This run uses the ASAP7 PDK with modified .lib files. The gates' delay, capacitance and power values were changed, so the results differ from those of the original ASAP7. The other PDK files (.lef, .gds, wire RC) are unchanged.

==> config.mk <==
export PLATFORM = asap7
export DESIGN_NAME = result_binarize_packer
export DESIGN_NICKNAME = d
export VERILOG_FILES = /design/src/rtl/result_binarize_packer.sv
export SDC_FILE = /design/constraint.sdc
export NUM_CORES = 1
export LEC_CHECK = 0
export ABC_AREA = 1
export BUFFER_PORTS_ARGS = -buffer_cell BUFx4_ASAP7_75t_R
export CAP_MARGIN = 10
export CORE_MARGIN = 2
export CORE_UTILIZATION = 49
export CORNER = WC
export CTS_CLUSTER_DIAMETER = 25
export DETAILED_ROUTE_END_ITERATION = 16
export PLACE_DENSITY = 0.76
export SYNTH_ARGS = -nofsm -noshare
export SYNTH_HDL_FRONTEND = slang
export SYNTH_SLANG_ARGS = --single-unit
export WC_NLDM_LIB_FILES = /design/modified/asap7sc7p5t_AO_RVT_SS_nldm_211120.lib /design/modified/asap7sc7p5t_INVBUF_RVT_SS_nldm_220122.lib /design/modified/asap7sc7p5t_OA_RVT_SS_nldm_211120.lib /design/modified/asap7sc7p5t_SIMPLE_RVT_SS_nldm_211120.lib /design/modified/asap7sc7p5t_SEQ_RVT_SS_nldm_220123.lib
==> constraint.sdc <==
# times in ps, capacitances in fF
create_clock -name clk -period 780 [get_ports clk]
set_input_delay 234 -clock clk [delete_from_list [all_inputs] [get_ports clk]]
set_output_delay 234 -clock clk [all_outputs]
set_load 0.5 [all_outputs]
==> src/rtl/result_binarize_packer.sv <==
// result_binarize_packer: thresholds N*N BRAM results into a 1-bit image,
// packs 8 pixels per byte MSB-first, streams header + bytes + XOR checksum.
module result_binarize_packer #(
    parameter int         N      = 12,
    parameter int         DW     = 32,
    parameter int         AW     = 8,
    parameter logic [7:0] HEADER = 8'hA5
) (
    input  logic          clk,
    input  logic          reset,
    input  logic          start,
    input  logic [DW-1:0] threshold,
    output logic [AW-1:0] bram_addr,
    input  logic [DW-1:0] bram_dout,
    output logic          tx_start,
    output logic [7:0]    tx_data,
    input  logic          tx_done_tick,
    output logic          busy,
    output logic          done
);
    localparam int NN = N * N;
    localparam int CW = $clog2(NN + 1);

    typedef enum logic [2:0] {
        S_IDLE,
        S_HDR,
        S_RD_ADDR,
        S_RD_WAIT,
        S_RD_CAP,
        S_BYTE_TX,
        S_CSUM_TX,
        S_FIN
    } state_t;

    state_t        state_q, state_d;
    logic [DW-1:0] thr_q, thr_d;
    logic [CW-1:0] pix_cnt_q, pix_cnt_d;
    logic [2:0]    bit_cnt_q, bit_cnt_d;
    logic [7:0]    byte_q, byte_d;
    logic [7:0]    csum_q, csum_d;
    logic [AW-1:0] addr_q, addr_d;
    logic          tx_start_q, tx_start_d;
    logic [7:0]    tx_data_q, tx_data_d;
    logic          busy_q, busy_d;
    logic          done_q, done_d;

    logic       pixel;
    logic       last_pix;
    logic       tx_ack;
    logic [7:0] shifted;
    logic [7:0] packed_byte;

    assign pixel    = (bram_dout > thr_q);
    assign last_pix = (pix_cnt_q == CW'(NN - 1));
    assign shifted  = {byte_q[6:0], pixel};
    // A short final byte is left-justified; a full byte shifts by zero.
    assign packed_byte = shifted << (3'd7 - bit_cnt_q);
    // A tick only counts while our own request is outstanding.
    assign tx_ack = tx_start_q & tx_done_tick;

    always_ff @(posedge clk or posedge reset) begin
        if (reset) begin
            state_q    <= S_IDLE;
            thr_q      <= '0;
            pix_cnt_q  <= '0;
            bit_cnt_q  <= '0;
            byte_q     <= '0;
            csum_q     <= '0;
            addr_q     <= '0;
            tx_start_q <= 1'b0;
            tx_data_q  <= '0;
            busy_q     <= 1'b0;
            done_q     <= 1'b0;
        end else begin
            state_q    <= state_d;
            thr_q      <= thr_d;
            pix_cnt_q  <= pix_cnt_d;
            bit_cnt_q  <= bit_cnt_d;
            byte_q     <= byte_d;
            csum_q     <= csum_d;
            addr_q     <= addr_d;
            tx_start_q <= tx_start_d;
            tx_data_q  <= tx_data_d;
            busy_q     <= busy_d;
            done_q     <= done_d;
        end
    end

    always_comb begin
        state_d    = state_q;
        thr_d      = thr_q;
        pix_cnt_d  = pix_cnt_q;
        bit_cnt_d  = bit_cnt_q;
        byte_d     = byte_q;
        csum_d     = csum_q;
        addr_d     = addr_q;
        tx_start_d = tx_start_q;
        tx_data_d  = tx_data_q;
        busy_d     = busy_q;
        done_d     = 1'b0;

        unique case (state_q)
            S_IDLE: begin
                if (start) begin
                    thr_d     = threshold;
                    pix_cnt_d = '0;
                    bit_cnt_d = '0;
                    byte_d    = '0;
                    csum_d    = '0;
                    busy_d    = 1'b1;
                    state_d   = S_HDR;
                end
            end
            S_HDR: begin
                tx_data_d  = HEADER;
                tx_start_d = 1'b1;
                if (tx_ack) begin
                    tx_start_d = 1'b0;
                    state_d    = S_RD_ADDR;
                end
            end
            S_RD_ADDR: begin
                addr_d  = AW'(pix_cnt_q);
                state_d = S_RD_WAIT;
            end
            S_RD_WAIT: begin
                state_d = S_RD_CAP;
            end
            S_RD_CAP: begin
                byte_d    = shifted;
                pix_cnt_d = pix_cnt_q + CW'(1);
                bit_cnt_d = bit_cnt_q + 3'd1;
                state_d   = S_RD_ADDR;
                if (bit_cnt_q == 3'd7 || last_pix) begin
                    tx_data_d  = packed_byte;
                    tx_start_d = 1'b1;
                    csum_d     = csum_q ^ packed_byte;
                    bit_cnt_d  = '0;
                    byte_d     = '0;
                    state_d    = S_BYTE_TX;
                end
            end
            S_BYTE_TX: begin
                if (tx_ack) begin
                    tx_start_d = 1'b0;
                    state_d = (pix_cnt_q == CW'(NN)) ? S_CSUM_TX
                                                     : S_RD_ADDR;
                end
            end
            S_CSUM_TX: begin
                tx_data_d  = csum_q;
                tx_start_d = 1'b1;
                if (tx_ack) begin
                    tx_start_d = 1'b0;
                    state_d    = S_FIN;
                end
            end
            S_FIN: begin
                done_d  = 1'b1;
                busy_d  = 1'b0;
                state_d = S_IDLE;
            end
            default: state_d = S_IDLE;
        endcase
    end

    assign bram_addr = addr_q;
    assign tx_start  = tx_start_q;
    assign tx_data   = tx_data_q;
    assign busy      = busy_q;
    assign done      = done_q;

endmodule

==> asap7_excerpts/config.mk <==
# From asap7/config.mk (excerpt)
# A value set with ?= is a default, which the design's own settings replace.
export DONT_USE_CELLS          = *x1p*_ASAP7* *xp*_ASAP7*
export DONT_USE_CELLS          += SDF* ICG*
export IO_PLACER_H             ?= M4
export IO_PLACER_V             ?= M5
export PLACE_DENSITY ?= 0.60
export MIN_ROUTING_LAYER       ?= M2
export MIN_CLK_ROUTING_LAYER   ?= M4
export MAX_ROUTING_LAYER       ?= M7
==> asap7_excerpts/tech.lef <==
# From asap7/lef/asap7_tech_1x_201209.lef (excerpt)
LAYER M2
  TYPE ROUTING ;
  DIRECTION HORIZONTAL ;
  WIDTH 0.018 ;
  PITCH 0.045 0.036 ;
END M2
LAYER M3
  TYPE ROUTING ;
  DIRECTION VERTICAL ;
  PITCH 0.036 ;
  WIDTH 0.018 ;
END M3
LAYER M4
  TYPE ROUTING ;
  DIRECTION HORIZONTAL ;
  PITCH 0.048 ;
  WIDTH 0.024 ;
END M4
LAYER M5
  TYPE ROUTING ;
  DIRECTION VERTICAL ;
  PITCH 0.048 ;
  WIDTH 0.024 ;
END M5
LAYER M6
  TYPE ROUTING ;
  DIRECTION HORIZONTAL ;
  PITCH 0.064 ;
  WIDTH 0.032 ;
END M6
LAYER M7
  TYPE ROUTING ;
  DIRECTION VERTICAL ;
  PITCH 0.064 ;
  WIDTH 0.032 ;
  TYPE ROUTING ;
  DIRECTION VERTICAL ;
END M7
# From asap7/lef/asap7sc7p5t_28_R_1x_220121a.lef (excerpt)
SITE asap7sc7p5t
  CLASS CORE ;
  SIZE 0.054 BY 0.270 ;
END asap7sc7p5t
==> asap7_excerpts/setRC.tcl <==
# From asap7/setRC.tcl (excerpt)
# Resistance in kohm and capacitance in fF, per um of wire. Final timing uses extracted values instead.
set_layer_rc -layer M2 -resistance 4.62311E-02 -capacitance 1.84542E-01
set_layer_rc -layer M3 -resistance 3.63251E-02 -capacitance 1.53955E-01
set_layer_rc -layer M4 -resistance 2.03083E-02 -capacitance 1.89434E-01
set_layer_rc -layer M5 -resistance 1.93005E-02 -capacitance 1.71593E-01
set_layer_rc -layer M6 -resistance 1.18619E-02 -capacitance 1.76146E-01
set_layer_rc -layer M7 -resistance 1.25311E-02 -capacitance 1.47030E-01
set_wire_rc -signal -resistance 3.23151E-02 -capacitance 1.73323E-01
set_wire_rc -clock -resistance 5.13971E-02 -capacitance 1.44549E-01
==> asap7_excerpts/modified/cells.lib <==
/* modified .lib (not the original values) */
/* Excerpt of the modified library that the flow read. Cells: for some kinds of gate, the type with
   the most instances after synthesis of run 1. Some cells of the worst setup path after layout of
   run 1 are included. Some of that path's arcs have their delay table, with only the index points
   near the path's slews and loads. Where several tables fit an arc's edges, the slowest sets its
   delay; tables that set no delay on this path are left out. The other tables are samples, cut to
   their first index points. All files have the units and conditions of the first. Everything else
   is left out. */
/* /design/modified/asap7sc7p5t_AO_RVT_SS_nldm_211120.lib (modified) */
library (asap7sc7p5t_AO_RVT_SS_nldm_211120) {
  delay_model : table_lookup;
  capacitive_load_unit (1,ff);
  leakage_power_unit : "1pW";
  time_unit : "1ps";
  voltage_unit : "1V";
  nom_voltage : 0.63;
  lu_table_template (delay_template_7x7_x1) {
    variable_1 : input_net_transition;
    variable_2 : total_output_net_capacitance;
  }
  power_lut_template (power_template_7x7_x1) {
    variable_1 : input_transition_time;
    variable_2 : total_output_net_capacitance;
  }
  cell (AO21x1_ASAP7_75t_R) {
    area : 0.08748;
    leakage_power () {
      value : 893.519;
    }
    pin (Y) {
      direction : output;
      function : "(A1 * A2) + (B)";
      max_capacitance : 46.08;
      internal_power () {
        related_pin : "B";
        when : "(!A1 * !A2)";
        rise_power (power_template_7x7_x1) {
          index_1 ("5, 10, 20");
          index_2 ("0.72, 1.44");
          values ( \
            "0.0586229, 0.060546", \
            "0.0569247, 0.0589223", \
            "0.0538026, 0.05557" \
          );
        }
      }
    }
    pin (A1) {
      direction : input;
      capacitance : 0.478491;
    }
    pin (A2) {
      direction : input;
      capacitance : 0.491274;
    }
    pin (B) {
      direction : input;
      capacitance : 0.492101;
    }
  }
  cell (AOI21x1_ASAP7_75t_R) {
    area : 0.11664;
    pin (Y) {
      direction : output;
      function : "(!A1 * !B) + (!A2 * !B)";
      max_capacitance : 23.04;
      timing () {
        related_pin : "A1";
        timing_sense : negative_unate;
        timing_type : combinational;
        cell_fall (delay_template_7x7_x1) {
          index_1 ("20, 40");
          index_2 ("0.36, 0.72");
          values ( \
            "10.0082, 11.3442", \
            "13.0891, 14.916" \
          );
        }
      }
    }
    pin (A1) {
      direction : input;
      capacitance : 0.957388;
    }
    pin (A2) {
      direction : input;
      capacitance : 0.823377;
    }
    pin (B) {
      direction : input;
      capacitance : 0.991706;
    }
  }
}
/* /design/modified/asap7sc7p5t_INVBUF_RVT_SS_nldm_220122.lib (modified) */
library (asap7sc7p5t_INVBUF_RVT_SS_nldm_211120) {
  lu_table_template (delay_template_7x7_x1) {
    variable_1 : input_net_transition;
    variable_2 : total_output_net_capacitance;
  }
  cell (BUFx2_ASAP7_75t_R) {
    area : 0.0729;
    leakage_power () {
      value : 1018.39;
    }
    pin (Y) {
      direction : output;
      function : "A";
      max_capacitance : 92.16;
    }
    pin (A) {
      direction : input;
      capacitance : 0.481175;
    }
  }
  cell (BUFx4_ASAP7_75t_R) {
    area : 0.10206;
    pin (Y) {
      direction : output;
      function : "A";
      max_capacitance : 184.32;
      timing () {
        related_pin : "A";
        timing_sense : positive_unate;
        timing_type : combinational;
        cell_fall (delay_template_7x7_x1) {
          index_1 ("5, 10");
          index_2 ("2.88, 5.76, 11.52");
          values ( \
            "29.418, 33.5266, 40.1391", \
            "30.5985, 34.7053, 41.3465" \
          );
        }
      }
    }
    pin (A) {
      direction : input;
      capacitance : 0.485816;
    }
  }
  cell (INVx1_ASAP7_75t_R) {
    area : 0.04374;
    leakage_power () {
      value : 445.51;
    }
    pin (Y) {
      direction : output;
      function : "!A";
      max_capacitance : 46.08;
      timing () {
        related_pin : "A";
        timing_sense : negative_unate;
        timing_type : combinational;
        cell_fall (delay_template_7x7_x1) {
          index_1 ("5, 10, 20, 40, 80");
          index_2 ("0.72, 1.44, 2.88");
          values ( \
            "7.53372, 10.8249, 17.3073", \
            "9.33581, 12.5318, 19.0756", \
            "12.3888, 16.0548, 22.5606", \
            "16.7055, 21.8862, 29.6895", \
            "22.5289, 29.9971, 40.9459" \
          );
        }
      }
    }
    pin (A) {
      direction : input;
      capacitance : 0.590341;
    }
  }
}
/* /design/modified/asap7sc7p5t_OA_RVT_SS_nldm_211120.lib (modified) */
library (asap7sc7p5t_OA_RVT_SS_nldm_211120) {
  lu_table_template (delay_template_7x7_x1) {
    variable_1 : input_net_transition;
    variable_2 : total_output_net_capacitance;
  }
  cell (OA21x2_ASAP7_75t_R) {
    area : 0.10206;
    leakage_power () {
      value : 1522.36;
    }
    pin (Y) {
      direction : output;
      function : "(A1 * B) + (A2 * B)";
      max_capacitance : 92.16;
      timing () {
        related_pin : "A1";
        timing_sense : positive_unate;
        timing_type : combinational;
        cell_rise (delay_template_7x7_x1) {
          index_1 ("5, 10");
          index_2 ("1.44, 2.88");
          values ( \
            "39.2565, 46.7993", \
            "41.2469, 48.8002" \
          );
        }
      }
    }
    pin (A1) {
      direction : input;
      capacitance : 0.682297;
    }
    pin (A2) {
      direction : input;
      capacitance : 0.722089;
    }
    pin (B) {
      direction : input;
      capacitance : 0.707039;
    }
  }
}
/* /design/modified/asap7sc7p5t_SIMPLE_RVT_SS_nldm_211120.lib (modified) */
library (asap7sc7p5t_SIMPLE_RVT_SS_nldm_211120) {
  lu_table_template (delay_template_7x7_x1) {
    variable_1 : input_net_transition;
    variable_2 : total_output_net_capacitance;
  }
  power_lut_template (power_template_7x7_x1) {
    variable_1 : input_transition_time;
    variable_2 : total_output_net_capacitance;
  }
  cell (AND2x2_ASAP7_75t_R) {
    area : 0.08748;
    pin (Y) {
      direction : output;
      function : "(A * B)";
      max_capacitance : 92.16;
      timing () {
        related_pin : "A";
        timing_sense : positive_unate;
        timing_type : combinational;
        cell_rise (delay_template_7x7_x1) {
          index_1 ("10, 20");
          index_2 ("1.44, 2.88");
          values ( \
            "22.6171, 26.9323", \
            "24.6104, 28.9122" \
          );
        }
      }
    }
    pin (A) {
      direction : input;
      capacitance : 0.554895;
    }
    pin (B) {
      direction : input;
      capacitance : 0.608081;
    }
  }
  cell (AND3x1_ASAP7_75t_R) {
    area : 0.08748;
    leakage_power () {
      value : 678.51;
    }
    pin (Y) {
      direction : output;
      function : "(A * B * C)";
      max_capacitance : 46.08;
    }
    pin (A) {
      direction : input;
      capacitance : 0.680348;
    }
    pin (B) {
      direction : input;
      capacitance : 0.633805;
    }
    pin (C) {
      direction : input;
      capacitance : 0.632825;
    }
  }
  cell (MAJx2_ASAP7_75t_R) {
    area : 0.13122;
    leakage_power () {
      value : 1479.86;
    }
    pin (Y) {
      direction : output;
      function : "(A * B) + (A * C) + (B * C)";
      max_capacitance : 92.16;
      timing () {
        related_pin : "A";
        timing_sense : positive_unate;
        timing_type : combinational;
        cell_rise (delay_template_7x7_x1) {
          index_1 ("5, 10, 20");
          index_2 ("1.44, 2.88");
          values ( \
            "39.9546, 47.3754", \
            "41.8766, 49.2767", \
            "45.9049, 53.2888" \
          );
        }
      }
    }
    pin (A) {
      direction : input;
      capacitance : 0.689291;
    }
    pin (B) {
      direction : input;
      capacitance : 1.29733;
    }
    pin (C) {
      direction : input;
      capacitance : 1.09445;
    }
  }
  cell (NAND2x1_ASAP7_75t_R) {
    area : 0.08748;
    leakage_power () {
      value : 734.328;
    }
    pin (Y) {
      direction : output;
      function : "(!A) + (!B)";
      max_capacitance : 46.08;
      timing () {
        related_pin : "B";
        timing_sense : negative_unate;
        timing_type : combinational;
        cell_fall (delay_template_7x7_x1) {
          index_1 ("10, 20, 40");
          index_2 ("0.72, 1.44");
          values ( \
            "7.80801, 10.1585", \
            "9.96618, 12.6445", \
            "12.8642, 16.5421" \
          );
        }
      }
    }
    pin (A) {
      direction : input;
      capacitance : 1.11913;
    }
    pin (B) {
      direction : input;
      capacitance : 1.11858;
    }
  }
  cell (NOR2x1_ASAP7_75t_R) {
    area : 0.08748;
    leakage_power () {
      value : 1217.28;
    }
    pin (Y) {
      direction : output;
      function : "(!A * !B)";
      max_capacitance : 46.08;
      timing () {
        related_pin : "A";
        timing_sense : negative_unate;
        timing_type : combinational;
        cell_rise (delay_template_7x7_x1) {
          index_1 ("5, 10, 20, 40");
          index_2 ("0.72, 1.44, 2.88");
          values ( \
            "12.5502, 16.7353, 25.0142", \
            "14.0191, 18.2353, 26.5481", \
            "16.562, 20.8096, 29.173", \
            "20.0661, 25.1177, 33.9045" \
          );
        }
      }
      internal_power () {
        related_pin : "B";
        rise_power (power_template_7x7_x1) {
          index_1 ("5, 10, 20");
          index_2 ("0.72, 1.44, 2.88");
          values ( \
            "0.193388, 0.196203, 0.197748", \
            "0.188203, 0.191579, 0.194403", \
            "0.18402, 0.186767, 0.190983" \
          );
        }
      }
    }
    pin (A) {
      direction : input;
      capacitance : 0.902597;
    }
    pin (B) {
      direction : input;
      capacitance : 0.917428;
    }
  }
  cell (OR3x1_ASAP7_75t_R) {
    area : 0.08748;
    leakage_power () {
      value : 721.044;
    }
    pin (Y) {
      direction : output;
      function : "(A) + (B) + (C)";
      max_capacitance : 46.08;
      timing () {
        related_pin : "A";
        timing_sense : positive_unate;
        timing_type : combinational;
        cell_rise (delay_template_7x7_x1) {
          index_1 ("5, 10, 20");
          index_2 ("0.72, 1.44");
          values ( \
            "23.2935, 29.1945", \
            "25.4052, 31.3352", \
            "29.6164, 35.5151" \
          );
        }
      }
    }
    pin (A) {
      direction : input;
      capacitance : 0.516228;
    }
    pin (B) {
      direction : input;
      capacitance : 0.480249;
    }
    pin (C) {
      direction : input;
      capacitance : 0.480739;
    }
  }
  cell (TIEHIx1_ASAP7_75t_R) {
    area : 0.04374;
    leakage_power () {
      value : 0.56426;
    }
    pin (H) {
      direction : output;
      function : "1";
    }
  }
  cell (XNOR2x1_ASAP7_75t_R) {
    area : 0.17496;
    pin (Y) {
      direction : output;
      function : "(A * B) + (!A * !B)";
      max_capacitance : 46.08;
      timing () {
        related_pin : "B";
        timing_sense : positive_unate;
        timing_type : combinational;
        when : "A";
        cell_fall (delay_template_7x7_x1) {
          index_1 ("10, 20");
          index_2 ("0.72, 1.44");
          values ( \
            "20.267, 23.0467", \
            "22.9466, 25.7293" \
          );
        }
      }
    }
    pin (A) {
      direction : input;
      capacitance : 1.47669;
    }
    pin (B) {
      direction : input;
      capacitance : 1.48604;
    }
  }
  cell (XOR2x2_ASAP7_75t_R) {
    area : 0.16038;
    leakage_power () {
      value : 1579.93;
    }
    pin (Y) {
      direction : output;
      function : "(A * !B) + (!A * B)";
      max_capacitance : 92.16;
    }
    pin (A) {
      direction : input;
      capacitance : 0.89809;
    }
    pin (B) {
      direction : input;
      capacitance : 0.955225;
    }
  }
}
/* /design/modified/asap7sc7p5t_SEQ_RVT_SS_nldm_220123.lib (modified) */
library (asap7sc7p5t_SEQ_RVT_SS_nldm_220123) {
  lu_table_template (delay_template_7x7) {
    variable_1 : input_net_transition;
    variable_2 : total_output_net_capacitance;
  }
  power_lut_template (passive_power_template_7x1) {
    variable_1 : input_transition_time;
  }
  cell (DFFASRHQNx1_ASAP7_75t_R) {
    area : 0.37908;
    leakage_power () {
      value : 2402.63;
    }
    pin (QN) {
      direction : output;
      function : "IQN";
      max_capacitance : 46.08;
      timing () {
        related_pin : "CLK";
        timing_sense : non_unate;
        timing_type : rising_edge;
        cell_rise (delay_template_7x7) {
          index_1 ("5, 10");
          index_2 ("0.72, 1.44, 2.88");
          values ( \
            "63.3453, 70.1752, 81.5005", \
            "64.8926, 71.7348, 83.0568" \
          );
        }
      }
    }
    pin (CLK) {
      direction : input;
      capacitance : 0.460021;
      internal_power () {
        when : "(!D * !RESETN * !SETN * !QN)";
        rise_power (passive_power_template_7x1) {
          index_1 ("5, 10");
          values ( \
            "0.165569, 0.164343" \
          );
        }
      }
    }
    pin (D) {
      direction : input;
      capacitance : 0.55948;
    }
    pin (RESETN) {
      direction : input;
      capacitance : 0.746267;
    }
    pin (SETN) {
      direction : input;
      capacitance : 1.08799;
    }
    ff (IQN,IQNN) {
      clear : "!SETN";
      clocked_on : "CLK";
      next_state : "!D";
      preset : "!RESETN";
    }
  }
}
Results with the modified .lib:
======== Yosys cells after proc, flatten, opt, wreduce, memory -nomap -nowiden ========
Cells that the tools add are included.
operators by class
  reductions and logical operators ........ 14
  order comparisons ....................... 1
  bitwise logic cells ..................... 2
  equal/unequal tests ..................... 15
  $add $sub $neg .......................... 3
  shift operators ......................... 1
  mux-type cells .......................... 25
operators with widths
  cell                                            count
  > comparator 32 bit                             1
  one-hot mux 8 bit (2 select lines)              2
  2-to-1 mux 3 bit                                8
  2-to-1 mux 8 bit                                3
  one-hot mux 3 bit (8 select lines)              1
  one-hot mux 8 bit (3 select lines)              1
  == test 8 bit (second input constant)           2
  == test 3 bit (second input constant)           5
  one-hot mux 7 bit (2 select lines)              1
  != test 2 bit (second input constant)           5
  adder 8 x 1 -> 8 bit (second input constant)    1
  AND reduction 2 bit                             4
  << shifter 8 x 3 -> 8 bit                       1
  bitwise XOR 8 bit                               1
  2-to-1 mux 7 bit                                1
  == test 3 x 2 -> 1 bit (second input constant)  2
  one-hot mux 3 bit (2 select lines)              1
  AND reduction 3 bit                             2
  nonzero test 3 bit                              2
  2-to-1 mux 1 bit                                5
  AND reduction 4 bit                             1
  nonzero test 2 bit                              2
  adder 3 x 1 -> 3 bit (second input constant)    1
  == test 3 x 1 -> 1 bit (second input constant)  1
  other kinds (7)                                 7
word-level totals
  bits of input ports ..................... 68
  word-level logic and storage cells ...... 72
  register bits ........................... 80
  output and inout port bits .............. 19

======== Longest topological paths before layout ========
Gate-level depths: netlist of run 1.
  depth in word-level cells ............... 5
  depth in mapped cells ................... 19
  depth with buffers taken out ............ 19

======== Worst setup path before layout of run 1 ========
OpenSTA, ideal clock, no wires.
  path kind ............................... in2reg
  from .................................... input bram_dout[18]
  to ...................................... register csum_q[7]
  data arrival time ....................... 531.6 ps
  cell stages on the path ................. 15
  library setup time ...................... 27.6 ps
  buffers on the path ..................... 0
  required time ........................... 752.4 ps
  setup slack ............................. 220.8 ps
  cell sequence ........................... XOR2x2 > AND2x2 > AND3x1 > AND2x2 > NAND2x1 > AOI21x1 > INVx1 > AOI21x1 > AOI21x1 > AOI21x1 > INVx1 > AOI21x1 > AOI21x1 > INVx1 > AND2x2
between the ends
  word-level cells in the longest chain between the ends .. 5
RTL lines
  what                                line  source
  start: declaration                  14    input logic [DW-1:0] bram_dout,
  > comparator 32 bit                 53    assign pixel = (bram_dout > thr_q);
  << shifter 8 x 3 -> 8 bit           57    assign packed_byte = shifted << (3'd7 - bit_cnt_q);
  bitwise XOR 8 bit                   137   csum_d = csum_q ^ packed_byte;
  2-to-1 mux 8 bit                    134   if (bit_cnt_q == 3'd7 || last_pix) begin
  one-hot mux 8 bit (2 select lines)  102   unique case (state_q)
  end signal: assignment              80    csum_q <= csum_d;
  end: declaration                    40    logic [7:0] csum_q, csum_d;
Every way passes these cells. The select of a mux whose other input is x is not followed.
A chain may end at the register's enable or synchronous reset.

======== Worst setup path in the final report of run 1 ========
  from .................................... input bram_dout[7]
  to ...................................... register csum_q[7]
The elaborated chain is that of the path after synthesis.

======== The excerpt's cells in the synthesized netlist of run 1 ========
instances and area
  cell type                      count  total area (sq um)
  INVx1                          104    4.549
  DFFASRHQNx1                    80     30.326
  NOR2x1                         64     5.599
  AO21x1                         56     4.899
  NAND2x1                        48     4.199
  AOI21x1                        36     4.199
  AND3x1                         30     2.624
  OA21x2                         21     2.143
  AND2x2                         21     1.837
  BUFx2                          20     1.458
  XOR2x2                         6      0.962
  OR3x1                          5      0.437
  XNOR2x1                        3      0.525
  MAJx2                          1      0.131
  TIEHIx1                        1      0.044
  types not in the excerpt (25)  80     10.920
  total                          576    74.854

======== Slew, load and delay along the final worst setup path of run 1 ========
With extracted wires. A load is pins plus wire; the timer also models wire resistance, so a delay can differ from the table's value at that load.
start of the path
  path kind ............................... in2reg
  arrival at the input port ............... 234.0 ps
arcs
  cell type  pins     transitions   input wire delay (ps)  input transition (ps)  fanout  load capacitance (fF)  cell delay (ps)  output arrival (ps)
  BUFx4      A to Y   fall to fall  0.1                    0.2                    3       3.88                   29.6             263.7
  XNOR2x1    B to Y   fall to fall  0.3                    17.2                   1       1.25                   24.2             288.1
  NOR2x1     A to Y   fall to rise  0.2                    20.4                   2       1.75                   22.6             310.9
  INVx1      A to Y   rise to fall  0.2                    29.5                   1       1.00                   16.1             327.2
  NOR2x1     A to Y   fall to rise  0.1                    16.4                   2       1.84                   22.1             349.4
  AOI21x1    A1 to Y  rise to fall  0.2                    30.4                   1       0.62                   12.7             362.3
  INVx1      A to Y   fall to rise  0.0                    13.1                   1       1.17                   14.7             377.0
  NAND2x1    B to Y   rise to fall  0.1                    19.9                   1       0.97                   10.9             387.9
  AOI21x1    A2 to Y  fall to rise  0.1                    12.7                   1       0.61                   11.5             399.5
  INVx1      A to Y   rise to fall  0.0                    16.1                   1       0.89                   12.0             411.5
  AOI21x1    A2 to Y  fall to rise  0.1                    12.4                   5       4.92                   30.6             442.2
  AOI21x1    A2 to Y  rise to fall  0.9                    58.1                   2       1.95                   20.1             463.2
  AOI21x1    A2 to Y  fall to rise  0.1                    27.7                   4       4.96                   33.8             497.0
  INVx1      A to Y   rise to fall  0.1                    66.8                   1       0.95                   22.7             519.9
  AOI21x1    A2 to Y  fall to rise  0.1                    23.7                   2       2.18                   20.6             540.6
  AOI21x1    A2 to Y  rise to fall  0.2                    41.3                   1       0.71                   13.3             554.0
  INVx1      A to Y   fall to rise  0.1                    14.9                   1       0.70                   12.4             566.5
  AND2x2     A to Y   rise to rise  0.1                    14.2                   1       0.66                   21.1             587.6
end of the path
  data arrival time ....................... 587.7 ps
  required time ........................... 818.8 ps
  setup slack ............................. 231.1 ps

Results with the modified .lib:
==> out/results.txt, run 1 <==
The congestion estimate from routability-driven global placement came to 0.583. Worst-path maximum fanout: 5. For the post-route total power, the log shows 0.000468 W. For the number of resized instances in the post-cts repair step, the log shows 0. For the final setup TNS, the log shows 0 ps. The average wire length per cell after detail routing was 1.86 µm. For this run, design rule violations remaining after detail routing come to 0. The number of synthesis warnings was 1. The tools report the count of H-tree levels built during CTS as 3. For flop-to-flop paths, the worst setup slack is 240 ps.

The share of final-layout standard cells stronger than drive strength 1 came out at 24.3%. The library cell used most frequently in the layout, excluding fill and tap cells, is INVx1_ASAP7_75t_R. The distinct cell type count after synthesis was 40; the mean instance size in the synthesized netlist was 0.130 µm². Once detail routing completed, the nets flagged for antenna violations numbered 0.

The endpoint identified for the worst register-to-register timing path is csum_q[0]. The clock share of power is 12.2%, and the number of flip-flops and latches in the synthesized netlist is 80. The layer flagged by global routing as most heavily used is M2.

The tools report the number of placed I/O pins as 87. The data arrival at the endpoint of the critical path came out at 588 ps. The tools report the number of hold-repair buffers added at the cts stage as 0.

On the critical path, the stage with the largest delay is an instance of AOI21x1_ASAP7_75t_R. The tools report the destination of the worst hold path as tx_data[3]. The share of power burned in registers is 31.9%. Together, buffers and inverters on the worst path number 6.

The M2 global-route usage was 15.6%. The worst setup path category is in2reg. Final period demand of the worst path: 549 ps. The critical path goes through BUFx4 > XNOR2x1 > NOR2x1 > INVx1 > NOR2x1 > AOI21x1 > INVx1 > NAND2x1 > AOI21x1 > INVx1 > AOI21x1 > AOI21x1 > AOI21x1 > INVx1 > AOI21x1 > AOI21x1 > INVx1 > AND2x2.

The worst-case reg-to-reg path depth came out at 5. Synthesis-to-finish area growth: 19.3%. The number of antenna diodes in the final layout is 0. The category of cells accounting for the largest share of critical-path delay was compound AO/OA/AOI/OAI gates. At the end of the flow the core is filled with cells to 59.9%. In this design, the critical path's most frequently occurring cell is AOI21x1_ASAP7_75t_R.

The logs give 0.000250 W for the internal cell power and 18.3% for the headroom to the max-slew limit. The clock passes through at most 2 buffers. Across the VDD grid, the largest voltage drop is 0.00129 V. On the final layout, the worst clock skew is 5.28 ps.

Once the floorplan was initialized, standard cells occupied 50.3% of the core. The final worst-path cycle share came out at 70.4%. TritonCTS built the clock tree. Setup repair after global routing left no endpoint under its margin. The worst register-to-register path begins at state_q[2].

The final number of max-transition violations came out at 0. The cell count after synthesis came out at 576. The startpoint identified for the worst hold timing path is tx_data[3]. Clock-pin slew was measured on the worst setup and hold paths at 24 ps.

The run gives 5323 as the total vias in the final route. On the worst path, the slowest cell contributes a delay of 34 ps. The number of failing hold endpoints at the final stage is 0, and the clock sink count is 80. Of all flip-flops after synthesis, the portion carrying an async set or reset was 100%. Summing every instance area after synthesis gives 74.9 µm².

After the last flow step, the layout net total stands at 798. Static timing analysis puts the maximum clock frequency at 1.82 GHz. The run finished with clean final reports. For the final global-route overflow total, the log shows 0.

The first TritonRoute pass finished after 4 iterations. The logs give 14.1% for the M3 usage in global routing and 0 for the buffer count from post-CTS setup fixing. The logs give 0.000218 W for the switching power and 149 µm² for the core area. The height of the chip was 16.4 µm; the pin count of the biggest net entering global routing was 51. Total power per unit cell area: 5250 nW/µm². In the layout the commonest cells are 103 x INVx1_ASAP7_75t_R, 95 x BUFx4_ASAP7_75t_R, 80 x DFFASRHQNx1_ASAP7_75t_R, 80 x TIEHIx1_ASAP7_75t_R, 64 x NOR2x1_ASAP7_75t_R. The number of cell rows came out at 45. Net switching is 46.6% of the power.

The run gives 176 as the initial detailed-routing violation count. The capturing element type of the critical path was a flip-flop. The share of the Yosys chip area taken by registers is 40.5%. For the later-pin clock latency in the skew report, the log shows 67 ps. Detailed placement ended at an HPWL of 1190 µm.

The first global-routing pass estimated 2440 µm of wire. For the leakage power, the log shows 510 nW. The number of fillers in the final layout came out at 810.

In this run the worst hold path is classified as reg2reg. At the pin with the least slew margin, the transition time is 261 ps. Of the total power, combinational logic draws 55.9%. Instance count on the critical path: 18. Counting the buffers created by CTS gives 9. The root buffer cell chosen for the clock tree is BUFx4_ASAP7_75t_R. The die width was 16.4 µm; the required arrival time at the worst endpoint was 819 ps. The final count of negative-setup-slack endpoints is 0. Input and output buffers added on the ports amount to 86. The via count normalized by instance count was 6.48. Number of global-route vias before repair: 5094.

The tools report the number of max-cap violations as 0. STA classifies the critical path startpoint as an input port. The primary flip-flop cell chosen by synthesis mapping was DFFASRHQNx1_ASAP7_75t_R. The run gives 7.04% as the combined global-route utilization of all metal layers. The count of cells along the worst hold path was 1.

Wires add up to 1530 µm. The floorplan step defined a die boundary enclosing 268 µm². The M4 layer usage reported by global route is 1.62%.
[cells by family (layout without fill, tap and decap cells)]
kind of cell               after synthesis  in the layout  synth area share (%)
AOI/OAI and AO/OA                      152            152                  22.4
xor gates and xnor gates                16             16                  3.54
adders and majority gates                1              1                 0.175
buffers and inverters                  136            213                  9.41
DFF                                     80             80                  40.5
other                                    1             80                0.0584
and+or+nand+nor                        190            190                  23.9
[cell usage after synthesis, types with 2 or more instances]
master                   count  area share (%)
INVx2_ASAP7_75t_R            5            0.39
AO21x1_ASAP7_75t_R          56             6.5
OR3x1_ASAP7_75t_R            5            0.58
NOR2x1_ASAP7_75t_R          64             7.5
XOR2x2_ASAP7_75t_R           6             1.3
AOI21x1_ASAP7_75t_R         36             5.6
OAI21x1_ASAP7_75t_R          2            0.31
XOR2x1_ASAP7_75t_R           3            0.70
AND3x1_ASAP7_75t_R          30             3.5
XNOR2x2_ASAP7_75t_R          4            0.86
BUFx6f_ASAP7_75t_R           2            0.39
NOR3x1_ASAP7_75t_R           3            0.64
XNOR2x1_ASAP7_75t_R          3            0.70
AO32x1_ASAP7_75t_R           6            0.93
NOR2x2_ASAP7_75t_R           5            0.97
AND2x2_ASAP7_75t_R          21             2.5
NAND3x1_ASAP7_75t_R          5             1.1
AOI211x1_ASAP7_75t_R         6             1.4
AOI22x1_ASAP7_75t_R         15             2.9
NAND2x2_ASAP7_75t_R          4            0.78
OA21x2_ASAP7_75t_R          21             2.9
DFFASRHQNx1_ASAP7_75t_R     80              41
OA211x2_ASAP7_75t_R          3            0.47
BUFx2_ASAP7_75t_R           20             1.9
NAND2x1_ASAP7_75t_R         48             5.6
INVx1_ASAP7_75t_R          104             6.1
BUFx3_ASAP7_75t_R            3            0.35
AO22x1_ASAP7_75t_R           4            0.70
[area by class of cell]
class | instances | area (µm²) | share of cell area [%]
tap | 90 | 2.62 | 2.94
inverter | 111 | 5.06 | 5.67
timing repair buffer | 89 | 9.04 | 10.1
clock buffer | 12 | 1.22 | 1.37
sequential | 80 | 30.3 | 34.0
tie | 80 | 3.50 | 3.92
clock inverter | 1 | 0.0583 | 0.0653
multi-input combinational | 359 | 37.4 | 41.9
[power groups by stage]
stage	logic, W	clock network [W]	registers (W)
after CTS	0.000263	0.0000587	0.000149
final	0.000262	0.0000573	0.000149
after detailed placement	0.000262	0	0.000151
after floorplan	0.000232	0	0.000137
after global routing	0.000276	0.0000622	0.000152
after global placement	0.000258	0	0.000149
[state kept, by name, summed over array words and instances, names as in the netlist]
signal	cells
thr_q	32
bram_addr	8
csum_q	8
pix_cnt_q	8
tx_data	8
byte_q	7
bit_cnt_q	3
state_q	3
busy	1
done	1
tx_start	1
[routing by layer]
layer,vias up,routed length [µm]
M1,2057,-
M5,0,87
M2,2937,580
M3,267,753
M6,0,0
M4,62,106
M7,-,0
[stage by stage]
| stage | instances | setup slack (ps) | area (µm²) | hold slack [ps] |
|---|---|---|---|---|
| detailed placement | 809 | 165 | 88.0 | 67.2 |
| global placement | 809 | 171 | 88.0 | 66.6 |
| floorplan | 655 | 183 | 78.3 | 64.1 |
| finish | 822 | 231 | 89.3 | 68.0 |
| CTS | 822 | 234 | 89.3 | 67.6 |
| global route | 822 | 212 | 89.3 | 69.7 |
[worst max path at each step]
stage	startpoint	endpoint	slack, ps
after floorplan	reset	bit_cnt_q[0]	183
after global placement	bram_dout[18]	csum_q[7]	171
after detailed placement	bram_dout[18]	csum_q[7]	165
after CTS	bram_dout[18]	csum_q[7]	234
after global routing	state_q[2]	busy	212
final	bram_dout[7]	csum_q[7]	231
[worst register-to-register path, delay by kind of cell, from the launching register on]
| kind | cells | stage delay (ps) |
|---|---|---|
| buffers and inverters | 2 | 163 |
| AND/OR/NAND/NOR | 3 | 229 |
| flip-flops | 1 | 124 |
No activity file was read; power rests on OpenSTA's default activity.
==> run 2: changes to the inputs <==
--- a/config.mk
+++ b/config.mk
@@ -5,7 +5,7 @@
 export SDC_FILE = /design/constraint.sdc
 export NUM_CORES = 1
 export LEC_CHECK = 0
-export ABC_AREA = 1
+export ABC_AREA = 0
 export BUFFER_PORTS_ARGS = -buffer_cell BUFx4_ASAP7_75t_R
 export CAP_MARGIN = 10
 export CORE_MARGIN = 2
@@ -13,7 +13,7 @@
 export CORNER = WC
 export CTS_CLUSTER_DIAMETER = 25
 export DETAILED_ROUTE_END_ITERATION = 16
-export PLACE_DENSITY = 0.76
+export PLACE_DENSITY = 0.79
 export SYNTH_ARGS = -nofsm -noshare
 export SYNTH_HDL_FRONTEND = slang
 export SYNTH_SLANG_ARGS = --single-unit
==> constraint.sdc (replaced) <==
# times in ps, capacitances in fF
create_clock -name clk -period 480 [get_ports clk]
set_input_delay 144 -clock clk [delete_from_list [all_inputs] [get_ports clk]]
set_output_delay 144 -clock clk [all_outputs]
set_load 0.5 [all_outputs]
Results with the modified .lib:
==> run 2 against run 1 <==
- critical endpoint unchanged
- final area up 7.5%
- die area fell by 3.1%
- routed wire length up 4.4%
- the flow now finishes with violations (negative setup slack)
- utilization rose by 7.2 points
- global-route usage increased by 0.48 points
- sequential cell count unchanged
- clock-buffer cell count is 1 lower
- critical path depth fell by 7
- worst hold slack got worse by 0.43 ps
- non-clock buffer count grew 105
- via count grew 6.1%
- sequential power rose by 55%
==> out/results.txt, run 2 <==
Yosys attributes the largest share of cell area to DFFASRHQNx1_ASAP7_75t_R 42%, NAND2x1_ASAP7_75t_R 8.0%, OA21x2_ASAP7_75t_R 7.1%, AO21x1_ASAP7_75t_R 4.5%, XOR2x2_ASAP7_75t_R 3.6%. For the diode insertion count for antenna repair, the log shows 0 (unchanged). The total power per unit cell area is 9380 nW/µm² (+79%).

Relative to the synthesized area, the layout overhead comes to 33.7%. The count of nets left with antenna violations after detail routing is 0 (unchanged). The core area is 143 µm² (-3.9%). Setup repair after global routing could not meet its margin everywhere. The average wire length per cell after detail routing came out at 1.87 µm (+0.59%). For the combined global-route utilization of all metal layers, the log shows 7.52% (+0.48 points). The final period demand of the worst path was 583 ps; the number of buffers added on ports was 86 (unchanged). The tools report the total placed instance area as 94.1 µm² (+6.9%).

The logs give 71.8 µm² (-4.1%) for the cell area after technology mapping and 624 ps (+37 ps) for the data arrival at the endpoint of the critical path. The final critical path takes up 121% of the cycle. The total vias in the final route came out at 5647 (+6.1%). M2 global-route usage: 15.3% (-0.30 points). The run gives 30.3 µm² (unchanged) as the total area of sequential cells. The number of cell rows is 44 (-2.2%), and the height of the chip is 16.1 µm (-1.6%). The fraction of synthesized cell area taken by the top area cell type works out to 42.2% (+1.7 points). The layer with the highest usage was M3. The run gives 2610 µm (+7.1%) as the global-route wire length before repair. The logs give 522 ps (-297 ps) for the required arrival time at the worst endpoint and 0 (unchanged) for the number of max-cap violations. In this run the clock root is driven by a BUFx4_ASAP7_75t_R.

STA classifies the critical path endpoint as a flip-flop. For the switching power, the log shows 0.000352 W (+62%). The leakage power was 603 nW (+18%); the via count normalized by instance count was 6.62 (+2.2%). The tools report the number of synthesis warnings as 1 (unchanged). Number of flip-flops and latches in the synthesized netlist: 80 (unchanged). The total iterations of the first detailed-routing run is 4 (unchanged). The logs give 259 µm² (-3.1%) for the full die area and 9 (unchanged) for the CTS buffer count. The actual transition at the worst max-transition pin is 199 ps (-62.7 ps).

The tools report the count of H-tree levels built during CTS as 3 (unchanged). The pin count of the biggest net entering global routing is 37 (-27%), and the worst-path maximum fanout is 3 (-2). Synthesized netlist cell count: 505 (-12%). Worst-case register-to-register setup slack: -97 ps (-336 ps).

Final layout net count: 829 (+3.9%). The final non-filler cell area is 96.0 µm² (+7.5%). The library cell used most frequently in the layout, excluding fill and tap cells, is BUFx3_ASAP7_75t_R.

The count of placed standard cells including taps was 834 (+3.1%); the clock-pin slew reported for the worst setup and hold paths after clock tree synthesis was 28 ps (+4 ps). The kind of path behind the tightest hold check is reg2reg. The largest buffer count on any clock path is 2 (unchanged). The post-placement setup slack came out at -189 ps (-354 ps). The run gives 5484 (+7.7%) as the number of global-route vias before repair. Library cell with the highest instance count after synthesis: DFFASRHQNx1_ASAP7_75t_R. The tools report the share of total power in combinational logic as 64.2% (+8.3 points). The register with the most flip-flops in the final layout is thr_q.

For the clock share of power, the log shows 10.2% (-2.0 points). TritonCTS built the clock tree. For the area of combinational cells with multiple inputs, the log shows 37.6 µm² (+0.47%). The logs give 80 (unchanged) for the clock sink count and 87 (unchanged) for the number of placed I/O pins. The worst setup path category was in2reg. Die width: 16.1 µm (-1.6%). The final number of max-transition violations is 0 (unchanged). Cell type with the largest total area after synthesis: DFFASRHQNx1_ASAP7_75t_R.

Switching share of power: 39.2% (-7.4 points). The logs give 42.2% (+1.7 points) for the register area share after synthesis and 1600 µm (+4.4%) for the sum of routed wire length over all layers. The M3 usage in global routing was 15.3% (+1.2 points). The later-pin clock latency in the skew report was 68 ps (about the same). The worst-case reg-to-reg path depth was 9 (+4); the post-route total power was 0.000900 W (+92%). The run finished, with violations left.

The number of hold-repair buffers added at the cts stage is 0 (unchanged), and the setup skew after layout is 5.04 ps (-0.242 ps). The number of fillers in the final layout came out at 740 (-8.6%). For the timing-limited maximum frequency, the log shows 1.72 GHz. For the share of power burned in registers, the log shows 25.7% (-6.2 points).

Final worst slack: -103 ps (-334 ps). The logs give 853 (+3.8%) for the number of non-filler instances in the completed layout and 50.2% (-0.076 points) for the effective utilization at floorplan. The mean instance size in the synthesized netlist was 0.142 µm² (+9.4%).

The internal cell power is 0.000547 W (+120%), and the final count of negative-setup-slack endpoints is 17 (+17). For the post-detailed-placement half-perimeter wirelength, the log shows 1270 µm (+7.2%). The logs give 0 (unchanged) for the number of failing hold endpoints at the final stage and 37 (-7.5%) for the distinct cell type count after synthesis.

The headroom to the max-slew limit was 37.9% (+20 points). In the layout the commonest cells are 101 x BUFx3_ASAP7_75t_R, 94 x BUFx4_ASAP7_75t_R, 80 x DFFASRHQNx1_ASAP7_75t_R, 80 x TIEHIx1_ASAP7_75t_R, 66 x NAND2x1_ASAP7_75t_R. For the M4 layer usage reported by global route, the log shows 3.71% (+2.1 points). The checks that failed: negative setup slack. The tools report the final global-route overflow total as 0 (unchanged). The total DRC errors in the routed layout came out at 0 (unchanged).

Maximum vdd ir drop: 0.00238 V (+85%). The worst setup path is launched from an input port. The count of cells along the worst hold path works out to 1 (unchanged). The fraction of synthesis flops using an asynchronous set or reset pin works out to 100% (unchanged).

The flip-flop count of the largest register, all copies and words added works out to 32 (unchanged). The commonest cells after synthesis are 80 x DFFASRHQNx1_ASAP7_75t_R, 66 x NAND2x1_ASAP7_75t_R, 50 x OA21x2_ASAP7_75t_R, 42 x INVx1_ASAP7_75t_R, 37 x AO21x1_ASAP7_75t_R. The final weighted congestion in routability-driven placement is 0.533 (-8.7%). The most used flip-flop cell after synthesis is DFFASRHQNx1_ASAP7_75t_R.

Initial detailed-routing violation count: 125 (-29%). Share of final-layout standard cells stronger than drive strength 1: 45.5% (+21 points).
## run 2: changes by cell type after synthesis, sizes merged, moves of 10 or more
| cell | change |
|---|---|
| INV | -69 |
| NOR2 | -55 |
| OA21 | +29 |
| AOI21 | -27 |
| AO21 | -20 |
| NAND2 | +14 |
| AND4 | +13 |
| OR2 | +13 |
| AND3 | -12 |
| OA211 | +11 |
| AOI22 | -10 |
## run 2: timing repair
| action | 4_1_cts | 5_1_grt |
|---|---|---|
| setup buffers | 2 | 2 |
| resized for setup | 4 | 0 |
| pin swaps | 10 | 9 |
| gates cloned | 0 | 0 |
| endpoints found under the setup margin | 17 | 17 |
## run 2: cell families after synthesis
logic type,after synthesis,share of synthesized area [%]
flops,80,42.2
other cells,1,0.0609
fa+ha+maj,5,0.914
buf+inv,70,5.40
xor+xnor,17,3.80
simple gates,172,22.0
compound gates,160,25.6
## run 2: final timing paths
check,from,endpoint
worst max-delay path,bram_dout[1],csum_q[7]
worst min-delay path,tx_data[2],tx_data[2]
worst max register to register,thr_q[1],csum_q[7]
worst min register to register,tx_data[2],tx_data[2]
max in group asynchronous,reset,thr_q[26]
min in group asynchronous,reset,thr_q[12]
## run 2: per-layer routing
layer / vias to the layer above / part of all wire (%) / wire [µm]
M3: 314 / 50 / 790
M1: 2202 / - / -
M6: 2 / 0 / 0
M7: - / 0 / 0
M4: 52 / 11 / 178
M2: 3075 / 35 / 566
M5: 2 / 3.8 / 60
## run 2: final cells by class
type,instances,area share (%)
clock buffers,11,1.11
well taps,88,2.67
repair buffers,194,19.6
tie cells,80,3.65
flip-flops and latches,80,31.6
inverters,42,1.94
multi-input cells,354,39.2
clock inverters,4,0.273
## run 2: critical path, stage by stage
cell and delay (ps):
BUFx12f_ASAP7_75t_R 14, BUFx3_ASAP7_75t_R 20, AO211x2_ASAP7_75t_R 25, OA211x2_ASAP7_75t_R 71, OA211x2_ASAP7_75t_R 67, OA21x2_ASAP7_75t_R 56
OA211x2_ASAP7_75t_R 73, OA33x2_ASAP7_75t_R 93, BUFx3_ASAP7_75t_R 28, NAND3x1_ASAP7_75t_R 12, AO21x1_ASAP7_75t_R 20
## run 2: power by group through the flow
| stage | combinational, W | clock (W) | sequential [W] |
|---|---|---|---|
| after floorplan | 0.000374 | 0 | 0.000245 |
| after global placement | 0.000558 | 0 | 0.000232 |
| after detailed placement | 0.000567 | 0 | 0.000234 |
| after CTS | 0.000574 | 0.0000940 | 0.000231 |
| after global routing | 0.000604 | 0.0000990 | 0.000235 |
| final | 0.000578 | 0.0000915 | 0.000231 |
## run 2: per-stage QoR
stage | TNS, ps | hold WS, ps | utilization (%)
after floorplan | -1704 | 62.9 | -
after global placement | -2491 | 66.4 | 65.8
after detailed placement | -2575 | 67.7 | 65.8
after CTS | -1179 | 67.3 | 67.0
after global routing | -1258 | 69.7 | 67.1
final | -1171 | 67.5 | 67.1
==> run 3: changes to the inputs <==
--- a/config.mk
+++ b/config.mk
@@ -5,7 +5,7 @@
 export SDC_FILE = /design/constraint.sdc
 export NUM_CORES = 1
 export LEC_CHECK = 0
-export ABC_AREA = 0
+export ABC_AREA = 1
 export BUFFER_PORTS_ARGS = -buffer_cell BUFx4_ASAP7_75t_R
 export CAP_MARGIN = 10
 export CORE_MARGIN = 2
@@ -13,7 +13,7 @@
 export CORNER = WC
 export CTS_CLUSTER_DIAMETER = 25
 export DETAILED_ROUTE_END_ITERATION = 16
-export PLACE_DENSITY = 0.79
+export PLACE_DENSITY = 0.78
 export SYNTH_ARGS = -nofsm -noshare
 export SYNTH_HDL_FRONTEND = slang
 export SYNTH_SLANG_ARGS = --single-unit
==> constraint.sdc (replaced) <==
# times in ps, capacitances in fF
create_clock -name clk -period 510 [get_ports clk]
set_input_delay 153 -clock clk [delete_from_list [all_inputs] [get_ports clk]]
set_output_delay 153 -clock clk [all_outputs]
set_load 0.5 [all_outputs]
Results with the modified .lib:
==> run 3 against run 2 <==
- the run now ends clean
- critical path type is now reg2reg
- die area rose by 3.2%
- clock-buffer cell count did not move
- critical endpoint is now csum_q[3]
- register-to-register slack improved by 160 ps
- worst setup slack better by 160 ps
==> out/results.txt, run 3 (synthesis results as in run 1) <==
Kind of path behind the tightest hold check: reg2reg. The logs give 5325 (-5.7%) for the total vias in the final route and 0.00240 V (+0.56%) for the maximum vdd ir drop. The clock-pin slew reported for the worst setup and hold paths after clock tree synthesis is 29 ps (about the same).

The maximum cell stage delay along the critical path is 95 ps (+2 ps). Headroom to the max-slew limit: 48.2% (+10 points). TritonCTS built the clock tree.

Number of resized instances in the post-cts repair step: 0 (-4). The tools report the full die area as 268 µm² (+3.2%). The root cell of the clock tree was BUFx4_ASAP7_75t_R. The logs give 45 (+2.3%) for the number of cell rows and 80 (unchanged) for the clock sink count. The share of final-layout standard cells stronger than drive strength 1 was 25.9% (-20 points); the total area of sequential cells was 30.3 µm² (unchanged). Final number of max-transition violations: 0 (unchanged).

Average wire length per cell after detail routing: 1.82 µm (-2.6%). Leaving out fill and tap cells, the most frequent cells in the layout are 103 x INVx1_ASAP7_75t_R, 95 x BUFx4_ASAP7_75t_R, 80 x DFFASRHQNx1_ASAP7_75t_R, 80 x TIEHIx1_ASAP7_75t_R, 64 x NOR2x1_ASAP7_75t_R. The run finished with clean final reports. Via count normalized by instance count: 6.35 (-4.0%). The CTS buffer count is 9 (unchanged), and the final period demand of the worst path is 448 ps. The commonest non-fill, non-tap cell in the layout was INVx1_ASAP7_75t_R. The effective utilization at floorplan is 50.3% (+0.076 points), and the combined global-route utilization of all metal layers is 7.08% (-0.44 points). The worst-path maximum fanout works out to 10 (+7).

Post-detailed-placement half-perimeter wirelength: 1200 µm (-5.7%). For the pin count of the biggest net entering global routing, the log shows 81 (+120%). Setup repair after global routing left no endpoint under its margin.

The tools report the number of placed I/O pins as 87 (unchanged). The tools report the critical path startpoint category as a flip-flop. Height of the chip: 16.4 µm (+1.6%). The number of buffers added on ports is 86 (unchanged).

The setup path with the least slack is of type reg2reg. The data arrival at the endpoint of the critical path came out at 492 ps (-133 ps). The count of nets left with antenna violations after detail routing was 0 (unchanged); the total buffers and inverters traversed by the critical path was 2 (-1). Number of global-route vias before repair: 5131 (-6.4%).

Grouping stages by cell kind, the critical path spends the most delay in simple AND/OR/NAND/NOR gates. Counting flops per register, the top entry is thr_q. The final count of negative-setup-slack endpoints was 0 (-17); the final worst-path cycle share was 87.9%.

The diode insertion count for antenna repair was 0 (unchanged); the total DRC errors in the routed layout was 0 (unchanged). The largest individual stage delay along the critical path comes from the cell DFFASRHQNx1_ASAP7_75t_R. Sum of routed wire length over all layers: 1530 µm (-4.3%).

The setup skew after layout was 5.41 ps (+0.374 ps). Largest buffer count on any clock path: 2 (unchanged). The buffer count from post-CTS setup fixing came out at 0 (-2). The flip-flop count of the largest register, all copies and words added was 32 (unchanged); the total power per unit cell area was 8160 nW/µm² (-13%). The logs give 2 (-2) for the total iterations of the first detailed-routing run and 37.4 µm² (-0.47%) for the area of combinational cells with multiple inputs.

The required arrival time at the worst endpoint was 554 ps (+32 ps). For the number of max-cap violations, the log shows 0 (unchanged). The actual transition at the worst max-transition pin came out at 166 ps (-32.8 ps). The run gives 811 (-2.2%) as the final layout net count.

The worst setup path is captured at a flip-flop. The core area is 149 µm² (+4.1%), and the post-placement setup slack is 4.62 ps (+194 ps). The tools report the final weighted congestion in routability-driven placement as 0.588 (+10%).

The logs give 0 (unchanged) for the number of hold-repair buffers added at the cts stage and 2470 µm (-5.4%) for the global-route wire length before repair. The tools report the final global-route overflow total as 0 (unchanged). The count of H-tree levels built during CTS came out at 3 (unchanged). Timing would allow up to 2.23 GHz.

Later-pin clock latency in the skew report: 68 ps (about the same). The number of fillers in the final layout was 828 (+12%); the number of failing hold endpoints at the final stage was 0 (unchanged). The logs give 0 ps (+1171 ps) for the final setup TNS and 61.8 ps (+165 ps) for the final worst slack.

For the initial detailed-routing violation count, the log shows 144 (+15%). The leakage power is 526 nW (-13%), and the synthesis-to-finish area growth is 21.2%. Walking the worst path, the cells encountered are NOR2x2 > AND3x4 > NAND2x2 > OA21x2 > NAND2x2 > INVx3 > NOR2x2 > NAND2x2 > INVx6 > NAND3x1 > NOR2x1 > NOR2x2. Die width: 16.4 µm (+1.6%).
## run 3: cell count changes in the layout (fill, tap and decap cells not counted), sizes merged, moves of 7 or more
cell and change:
XOR2 -7, AND3 +12, OA211 -11, AO21 +20, NAND2 -14, OR2 -13, OAI22 -7, INV +70
BUF -92, AND4 -13, AOI22 +10, NOR2 +55, OA21 -29, AOI21 +27
## run 3: final timing paths
check                                   from            to  slack, ps  cells after the start
worst max register to register  pix_cnt_q[1]     csum_q[3]         62                     12
worst min-delay path              tx_data[7]    tx_data[7]         67                      1
worst min register to register    tx_data[7]    tx_data[7]         67                      1
max in group asynchronous              reset    tx_data[3]        324                      3
worst max-delay path            pix_cnt_q[1]     csum_q[3]         62                     12
min in group asynchronous              reset  bram_addr[3]        137                      3
## run 3: cell type report
| cell class | instances | area share (%) |
|---|---|---|
| tap | 90 | 2.89 |
| sequential | 80 | 33.4 |
| tie | 80 | 3.86 |
| clock inverter | 5 | 0.402 |
| inverter | 111 | 5.58 |
| clock buffer | 11 | 1.27 |
| multi-input combinational | 359 | 41.3 |
| timing repair buffer | 102 | 11.3 |
## run 3: power by group
group          switching (W)  leakage [nW]  total [W]  internal, W
registers          0.0000534           104   0.000218     0.000164
clock network      0.0000530          13.4  0.0000944    0.0000414
logic               0.000236           408   0.000428     0.000192
total               0.000342           526   0.000741     0.000398
## run 3: through the flow
step / total power [W] / util [%] / instances / hold WS, ps / instance area (µm²)
floorplan: 0.000563 / - / 655 / 64.1 / 78.3
global route: 0.000775 / 60.9 / 838 / 68.5 / 90.7
CTS: 0.000744 / 60.9 / 838 / 67.1 / 90.7
finish: 0.000741 / 60.9 / 838 / 66.9 / 90.7
detailed placement: 0.000648 / 59.9 / 822 / 67.5 / 89.2
global placement: 0.000641 / 59.9 / 822 / 67.5 / 89.2
## run 3: layer usage
metal / GRT usage [%] / wire length, µm / up-vias
M1: - / - / 2086
M2: 15.4 / 572 / 2903
M3: 14.5 / 751 / 269
M4: 1.89 / 115 / 67
M5: 2.71 / 87 / 0
M6: 0 / 0 / 0
M7: 0 / 0 / -
